## config.mk

```make
export PLATFORM = ihp-sg13g2
export DESIGN_NAME = alu_seq_flat
export DESIGN_NICKNAME = d
export VERILOG_FILES = /design/src/rtl/alu_pkg.sv /design/src/rtl/alu_seq_if.sv /design/src/rtl/alu_div_iter.sv /design/src/rtl/alu_seq.sv /design/src/flat_wrapper.sv
export SDC_FILE = /design/constraint.sdc
export NUM_CORES = 1
export LEC_CHECK = 0
export BUFFER_PORTS_ARGS = -buffer_cell sg13g2_buf_2
export CORE_MARGIN = 20
export CORE_UTILIZATION = 65
export CTS_CLUSTER_DIAMETER = 150
export DETAILED_ROUTE_END_ITERATION = 10
export HOLD_SLACK_MARGIN = 0.12
export PLACE_DENSITY = 0.87
export RECOVER_POWER = 25
export SYNTH_ARGS = -nofsm -noshare
export SYNTH_HDL_FRONTEND = slang
export SYNTH_SLANG_ARGS = --single-unit
```

## constraint.sdc

```tcl
create_clock -name clk -period 2 [get_ports clk]
set_input_delay 0 -clock clk [delete_from_list [all_inputs] [get_ports clk]]
set_output_delay 0 -clock clk [all_outputs]
set_load 0.005 [all_outputs]
```

## src/rtl/alu_pkg.sv

```systemverilog
// Shared opcode map, FSM states and flag bundle for the sequential ALU.
package alu_pkg;

    localparam logic [3:0] OP_ADD = 4'd0;
    localparam logic [3:0] OP_SUB = 4'd1;
    localparam logic [3:0] OP_MUL = 4'd2;
    localparam logic [3:0] OP_DIV = 4'd3;
    localparam logic [3:0] OP_AND = 4'd4;
    localparam logic [3:0] OP_OR  = 4'd5;
    localparam logic [3:0] OP_XOR = 4'd6;
    localparam logic [3:0] OP_NOT = 4'd7;
    localparam logic [3:0] OP_SHL = 4'd8;
    localparam logic [3:0] OP_SHR = 4'd9;
    localparam logic [3:0] OP_REM = 4'd10;

    typedef enum logic {
        IDLE = 1'b0,
        DIV  = 1'b1
    } state_e;

    // err causes:
    //   illegal opcode   -> y = 0
    //   DIV by zero      -> y = all ones, overflow = 0
    //   REM by zero      -> y = a
    typedef struct packed {
        logic zero;
        logic negative;
        logic carry;
        logic overflow;
        logic err;
    } flags_t;

endpackage

```

## src/rtl/alu_seq_if.sv

```systemverilog
// Operand/opcode request and result/flag response channels of alu_seq.
interface alu_seq_if #(
    parameter int WIDTH = 8
);
    logic             in_valid;
    logic             in_ready;
    logic [3:0]       opcode;
    logic [WIDTH-1:0] a;
    logic [WIDTH-1:0] b;
    logic             out_valid;
    logic             out_ready;
    logic [WIDTH-1:0] y;
    logic             zero;
    logic             negative;
    logic             carry;
    logic             overflow;
    logic             err;

    modport master (
        output in_valid, opcode, a, b, out_ready,
        input  in_ready, out_valid, y, zero, negative, carry, overflow, err
    );

    modport slave (
        input  in_valid, opcode, a, b, out_ready,
        output in_ready, out_valid, y, zero, negative, carry, overflow, err
    );
endinterface

```

## src/rtl/alu_div_iter.sv

```systemverilog
// Iterative restoring unsigned divider: one quotient bit per clock, the first
// bit is produced on the start edge so done rises WIDTH cycles after start.
module alu_div_iter #(
    parameter int WIDTH = 8
) (
    input  logic             clk,
    input  logic             rst,
    input  logic             start,
    input  logic [WIDTH-1:0] dividend,
    input  logic [WIDTH-1:0] divisor,
    output logic             done,
    output logic [WIDTH-1:0] quotient,
    output logic [WIDTH-1:0] remainder
);
    localparam int CW = $clog2(WIDTH);

    logic [WIDTH-1:0] rem_q, rem_d;
    logic [WIDTH-1:0] quo_q, quo_d;
    logic [WIDTH-1:0] dvs_q, dvs_d;
    logic [CW-1:0]    cnt_q, cnt_d;
    logic             busy_q, busy_d;

    logic [WIDTH-1:0] src_rem, src_quo, src_dvs;
    logic [WIDTH:0]   shifted;
    logic             fits;
    logic [WIDTH-1:0] step_rem, step_quo;

    always_comb begin
        src_rem  = start ? '0 : rem_q;
        src_quo  = start ? dividend : quo_q;
        src_dvs  = start ? divisor : dvs_q;
        shifted  = {src_rem, src_quo[WIDTH-1]};
        fits     = shifted >= {1'b0, src_dvs};
        // When the trial subtraction fits, its result is below the divisor,
        // so the low WIDTH bits carry the whole partial remainder.
        step_rem = fits ? (shifted[WIDTH-1:0] - src_dvs) : shifted[WIDTH-1:0];
        step_quo = {src_quo[WIDTH-2:0], fits};
    end

    always_comb begin
        rem_d  = rem_q;
        quo_d  = quo_q;
        dvs_d  = dvs_q;
        cnt_d  = cnt_q;
        busy_d = busy_q;
        if (start) begin
            rem_d  = step_rem;
            quo_d  = step_quo;
            dvs_d  = divisor;
            cnt_d  = CW'(WIDTH - 1);
            busy_d = 1'b1;
        end else if (busy_q) begin
            if (cnt_q != '0) begin
                rem_d = step_rem;
                quo_d = step_quo;
                cnt_d = cnt_q - 1'b1;
            end else begin
                busy_d = 1'b0;
            end
        end
    end

    always_ff @(posedge clk) begin
        if (rst) begin
            rem_q  <= '0;
            quo_q  <= '0;
            dvs_q  <= '0;
            cnt_q  <= '0;
            busy_q <= 1'b0;
        end else begin
            rem_q  <= rem_d;
            quo_q  <= quo_d;
            dvs_q  <= dvs_d;
            cnt_q  <= cnt_d;
            busy_q <= busy_d;
        end
    end

    assign done      = busy_q && (cnt_q == '0);
    assign quotient  = quo_q;
    assign remainder = rem_q;

endmodule

```

## src/rtl/alu_seq.sv

```systemverilog
// Handshaked WIDTH-bit ALU with registered single-entry output and multi-cycle DIV.
// Define ALU_SEQ_REMAINDER_EN to enable opcode 4'b1010 (REM) on the shared divider.
//
//   state | meaning
//   IDLE  | accepting ops whenever the output slot is free or draining
//   DIV   | divider iterating; input stalled until the result is loaded
module alu_seq
    import alu_pkg::*;
#(
    parameter int WIDTH = 8
) (
    input logic      clk,
    input logic      rst,
    alu_seq_if.slave bus
);
    localparam logic [WIDTH-1:0] SH_LIM = WIDTH'(WIDTH);

    state_e           state_q, state_d;
    logic             out_valid_q, out_valid_d;
    logic [WIDTH-1:0] y_q, y_d;
    flags_t           flags_q, flags_d;
    logic             is_rem_q, is_rem_d;

    logic [WIDTH:0]     sum;
    logic [WIDTH-1:0]   diff;
    logic [2*WIDTH-1:0] prod;
    logic [WIDTH-1:0]   op_y;
    logic               op_c, op_v, op_e, op_iter, op_rem;

    logic             accept;
    logic             div_start, div_done;
    logic [WIDTH-1:0] div_quo, div_rem, div_res;

    assign bus.in_ready = (state_q == IDLE) && (!out_valid_q || bus.out_ready);
    assign accept       = bus.in_valid && bus.in_ready;

    alu_div_iter #(.WIDTH(WIDTH)) u_div (
        .clk       (clk),
        .rst       (rst),
        .start     (div_start),
        .dividend  (bus.a),
        .divisor   (bus.b),
        .done      (div_done),
        .quotient  (div_quo),
        .remainder (div_rem)
    );

    always_comb begin
        sum     = {1'b0, bus.a} + {1'b0, bus.b};
        diff    = bus.a - bus.b;
        prod    = {{WIDTH{1'b0}}, bus.a} * {{WIDTH{1'b0}}, bus.b};
        op_y    = '0;
        op_c    = 1'b0;
        op_v    = 1'b0;
        op_e    = 1'b0;
        op_iter = 1'b0;
        op_rem  = 1'b0;
        case (bus.opcode)
            OP_ADD: begin
                op_y = sum[WIDTH-1:0];
                op_c = sum[WIDTH];
                op_v = (bus.a[WIDTH-1] == bus.b[WIDTH-1]) && (op_y[WIDTH-1] != bus.a[WIDTH-1]);
            end
            OP_SUB: begin
                op_y = diff;
                op_c = bus.a < bus.b;
                op_v = (bus.a[WIDTH-1] != bus.b[WIDTH-1]) && (op_y[WIDTH-1] != bus.a[WIDTH-1]);
            end
            OP_MUL: begin
                op_y = prod[WIDTH-1:0];
                op_v = |prod[2*WIDTH-1:WIDTH];
            end
            OP_DIV: begin
                if (bus.b == '0) begin
                    op_y = '1;
                    op_e = 1'b1;
                end else begin
                    op_iter = 1'b1;
                end
            end
            OP_AND: op_y = bus.a & bus.b;
            OP_OR:  op_y = bus.a | bus.b;
            OP_XOR: op_y = bus.a ^ bus.b;
            OP_NOT: op_y = ~bus.a;
            OP_SHL: op_y = (bus.b >= SH_LIM) ? '0 : (bus.a << bus.b);
            OP_SHR: op_y = (bus.b >= SH_LIM) ? '0 : (bus.a >> bus.b);
`ifdef ALU_SEQ_REMAINDER_EN
            OP_REM: begin
                if (bus.b == '0) begin
                    op_y = bus.a;
                    op_e = 1'b1;
                end else begin
                    op_iter = 1'b1;
                    op_rem  = 1'b1;
                end
            end
`endif
            default: op_e = 1'b1;
        endcase
    end

    assign div_res = is_rem_q ? div_rem : div_quo;

    always_comb begin
        state_d     = state_q;
        out_valid_d = out_valid_q;
        y_d         = y_q;
        flags_d     = flags_q;
        is_rem_d    = is_rem_q;
        div_start   = 1'b0;
        if (out_valid_q && bus.out_ready) begin
            out_valid_d = 1'b0;
        end
        case (state_q)
            IDLE: begin
                if (accept) begin
                    if (op_iter) begin
                        state_d   = DIV;
                        div_start = 1'b1;
                        is_rem_d  = op_rem;
                    end else begin
                        out_valid_d      = 1'b1;
                        y_d              = op_y;
                        flags_d.zero     = (op_y == '0);
                        flags_d.negative = op_y[WIDTH-1];
                        flags_d.carry    = op_c;
                        flags_d.overflow = op_v;
                        flags_d.err      = op_e;
                    end
                end
            end
            DIV: begin
                if (div_done) begin
                    state_d          = IDLE;
                    out_valid_d      = 1'b1;
                    y_d              = div_res;
                    flags_d.zero     = (div_res == '0);
                    flags_d.negative = div_res[WIDTH-1];
                    flags_d.carry    = 1'b0;
                    flags_d.overflow = 1'b0;
                    flags_d.err      = 1'b0;
                end
            end
            default: state_d = IDLE;
        endcase
    end

    always_ff @(posedge clk) begin
        if (rst) begin
            state_q     <= IDLE;
            out_valid_q <= 1'b0;
            y_q         <= '0;
            flags_q     <= '0;
            is_rem_q    <= 1'b0;
        end else begin
            state_q     <= state_d;
            out_valid_q <= out_valid_d;
            y_q         <= y_d;
            flags_q     <= flags_d;
            is_rem_q    <= is_rem_d;
        end
    end

    assign bus.out_valid = out_valid_q;
    assign bus.y         = y_q;
    assign bus.zero      = flags_q.zero;
    assign bus.negative  = flags_q.negative;
    assign bus.carry     = flags_q.carry;
    assign bus.overflow  = flags_q.overflow;
    assign bus.err       = flags_q.err;

endmodule
```

## src/flat_wrapper.sv

```systemverilog
// flat-port wrapper written by rule: the top's interface ports become plain ports
module alu_seq_flat import alu_pkg::*;
#(
    parameter int WIDTH = 8
)
  (clk, rst, bus_in_valid, bus_opcode, bus_a, bus_b, bus_out_ready, bus_in_ready, bus_out_valid, bus_y, bus_zero, bus_negative, bus_carry, bus_overflow, bus_err);
  alu_seq_if #(.WIDTH(WIDTH)) bus_i ();
  input logic clk;
  input logic rst;
  input wire logic [$bits(bus_i.in_valid)-1:0] bus_in_valid;
  input wire logic [$bits(bus_i.opcode)-1:0] bus_opcode;
  input wire logic [$bits(bus_i.a)-1:0] bus_a;
  input wire logic [$bits(bus_i.b)-1:0] bus_b;
  input wire logic [$bits(bus_i.out_ready)-1:0] bus_out_ready;
  output wire logic [$bits(bus_i.in_ready)-1:0] bus_in_ready;
  output wire logic [$bits(bus_i.out_valid)-1:0] bus_out_valid;
  output wire logic [$bits(bus_i.y)-1:0] bus_y;
  output wire logic [$bits(bus_i.zero)-1:0] bus_zero;
  output wire logic [$bits(bus_i.negative)-1:0] bus_negative;
  output wire logic [$bits(bus_i.carry)-1:0] bus_carry;
  output wire logic [$bits(bus_i.overflow)-1:0] bus_overflow;
  output wire logic [$bits(bus_i.err)-1:0] bus_err;
  assign bus_i.in_valid = bus_in_valid;
  assign bus_i.opcode = bus_opcode;
  assign bus_i.a = bus_a;
  assign bus_i.b = bus_b;
  assign bus_i.out_ready = bus_out_ready;
  assign bus_in_ready = bus_i.in_ready;
  assign bus_out_valid = bus_i.out_valid;
  assign bus_y = bus_i.y;
  assign bus_zero = bus_i.zero;
  assign bus_negative = bus_i.negative;
  assign bus_carry = bus_i.carry;
  assign bus_overflow = bus_i.overflow;
  assign bus_err = bus_i.err;
  alu_seq #(.WIDTH(WIDTH)) u_core (.clk(clk), .rst(rst), .bus(bus_i));
endmodule
```

==> flow_summary.yaml <==
outcome:
  status: "finished clean"
global_routing:
  busiest_layer: "Metal2"
  use_metal4_pct: 0.6680
  grt_pass1_wl_um: 45960
  track_usage_pct: 12.22
  use_metal2_pct: 31.60
  overflow: 0
  grt_pass1_vias: 7466
  use_metal3_pct: 18.29
  grt_max_degree: 9
  antenna_found_initial: 0
route:
  first_iter_violations: 556
  drc_errors: 0
  via_per_inst: 6.379
  wirelength_um: 28520
  ant_nets: 0
  firstDrtPassIters: 5
  detail_route.wl_per_cell_um: 22.32
  routed-via-count: 8152
critical_path:
  slowest_delay_ns: 0.35
  cp.required_ns: 2.10
  critPathTopFamily: "buffers and inverters"
  crit_path_start_kind: "input port"
  cp_cell_sequence: "dlygate4sd3_1 > buf_2 > nand2b_2 > nand4_1 > buf_4 > o21ai_1 > a221oi_1 > nor2_1 > a22oi_1 > buf_2 > nor4_2 > o21ai_1 > nor2_2 > buf_4 > nand3b_1 > nand3_1"
  worst-path-max-fanout: 5
  cp.arrival_ns: 2.02
  path_buf_inv: 5
  path_class: "input port to flop"
  critical_path.slowest_cell: "dlygate4sd3_1"
  end_kind: "flop"
timing:
  drv_fanout: 0
  report.final.setup_viol: 0
  worst_pin_slew_ns: 0.3160
  slew_headroom_pct: 87.40
  period_share_pct: 95.76
  slew_violations: 0
  whs_ns: 0.1494
  timing.fmax_mhz: 522.1
  period_minus_slack_ns: 1.915
  finalClockSkew_ns: 0.01070
  final-hold-violation-count: 0
  setup_tns_ns: 0
  rsz0062_at_grt: "yes"
  worst_slack_ns: 0.08471
clock_tree:
  htreeDepth: 3
  cts_num_sinks: 42
  cts_root_buf: "buf_4"
  cts_buffer_depth: 2
  numCtsBuffers: 9
  clkSlewWorstSetupHoldPaths_ns: 0.05
  insertion_delay_ns: 0.23
  cts_tree: "built"
yosys:
  avgSynthCellArea_um2: 11.26
  netlist_top_cells_area: "dfrbpq_1 (17%), nand2_1 (10%), xnor2_1 (8.5%)"
  synth.distinct_cells: 38
  synth.top_cell.area_share_pct: 16.76
  yosysWarnings: 1
  synth-main-ff-cell: "dfrbpq_1"
  yosysSeqAreaShare_pct: 16.76
  syn_inst: 1090
  ys_ff_latch: 42
  syn-cell-area_um2: 12280
  synth_top_area_cell: "dfrbpq_1"
floorplanning:
  taps: 0
  io_pins: 39
  core_area_um2: 18100
  die_height_um: 177.4
  die_x_um: 177.4
  initial_utilization_pct: 67.83
  die_area_um2: 31480
  rows: 35
power:
  leakagePower_uw: 0.3409
  p_per_area_nw_per_um2: 200.4
  max-vdd-ir-drop_mv: 4.618
place:
  gp_congestion: 0.5184
  dp.cells: 1254
  dp_slack_ns: -0.04621
  portBuffers: 38
  dp_hpwl_um: 23560
flow_run:
  maxCapViolations: 0
layout:
  antennaDiodeCount: 0
  nFillCells: 926
  drive_gt1_share_pct: 7.121
  fin_nets: 1298
  final_cell_count_no_fill: 1278
  layout_common_cells: "nand2_1 (169), buf_1 (166), o21ai_1 (114), nor2_1 (101), a21oi_1 (99)"
  final_common_cell: "nand2_1"
  area_growth_pct: 11.26
worst_hold_path:
  hp-class: "input port to flop"
-- per-layer routing --
metal | wire length, um | part of all wire, %
Metal5 | 10 | 0.035
Metal4 | 2398 | 8.4
Metal3 | 12270 | 43
Metal2 | 13840 | 49
-- cell usage after synthesis, drive strengths merged (2+ instances only) --
cell    instances
a221oi         25
nand3b         10
nor2          105
or3             8
a22oi          27
nor2b          19
and2           42
a21o           14
nand2         174
dfrbpq         42
and3            4
mux2           11
or4             2
nand2b         31
a21oi         102
nand3          31
o21ai         114
nor4           18
inv            30
nor3           42
and4            3
xnor2          72
or2            20
buf            98
nand4          12
xor2           32
-- path summary, 6_finish.rpt --
check / from / to / slack [ns] / cells after the start
setup / recovery: bus_out_ready / u_core.u_div.remainder[4]$_SDFFE_PP0P_ / 0.08 / 16
setup reg to reg: u_core.state_q$_SDFF_PP0_ / u_core.u_div.remainder[6]$_SDFFE_PP0P_ / 0.12 / 14
hold / removal: bus_a[0] / u_core.u_div.quotient[1]$_SDFFE_PP0P_ / 0.15 / 4
hold reg to reg: u_core.bus.y[5]$_SDFFE_PP0P_ / u_core.bus.y[5]$_SDFFE_PP0P_ / 0.29 / 2
-- tightest hold or removal path, delay by kind of cell --
kind / cells / cell delay (ns)
buffers and inverters: 2 / 0.25
AO/OA/AOI/OAI: 1 / 0.08
AND/OR/NAND/NOR: 1 / 0.03
-- where the power goes --
| part | internal (uW) | switching, uW |
|---|---|---|
| Combinational | 499 | 690 |
| Clock | 175 | 205 |
| Sequential | 1160 | 9.12 |
| Total | 1830 | 904 |
-- kinds of logic after synthesis --
kind of cell / after synthesis / share of synthesized area (%)
AND/OR/NAND/NOR: 521 / 36.48
AO/OA/AOI/OAI: 282 / 22.89
buffers and inverters: 128 / 9.578
XOR/XNOR: 104 / 12.30
flip-flops: 42 / 16.76
multiplexers: 12 / 1.936
other: 1 / 0.05912
-- cell type report --
cell class	count	area (um^2)	area share [%]
multi-input cells	919	9061	66.34
tie cells	42	304.8	2.232
inverters	30	163.3	1.196
flip-flops and latches	42	2058	15.06
clock buffers	9	130.6	0.9564
repair buffers	230	1909	13.97
clock inverters	6	32.66	0.2391
-- registers in the layout, indices dropped and copies added (netlist names) --
| register | count |
|---|---|
| u_core.bus.y | 7 |
| u_core.bus.err | 1 |
| u_core.bus.carry | 1 |
| u_core.u_div.remainder | 8 |
| u_core.bus.negative | 1 |
| u_core.u_div.quotient | 8 |
| u_core.bus.out_valid | 1 |
| u_core.bus.overflow | 1 |
| u_core.u_div.dvs_q | 8 |
| u_core.u_div.busy_q | 1 |
| u_core.state_q | 1 |
| u_core.bus.zero | 1 |
| u_core.u_div.cnt_q | 3 |
-- metrics by stage --
stage	total power, uW	instance area, um^2	util (%)
finish	2737	13660	75.47
global route	2885	13660	75.47
CTS	2718	13600	75.16
detailed placement	2338	13370	73.89
global placement	2304	13370	73.89
floorplan	2067	12570	-
-- repair_timing --
| action | in CTS | in global routing |
|---|---|---|
| hold endpoints to repair | 10 | 0 |
| hold buffers | 4 | 0 |
| setup buffers | 0 | 6 |
| gates resized for setup | 0 | 3 |
| endpoints found under the setup margin | 0 | 11 |
(Power assumes the default switching activity.)
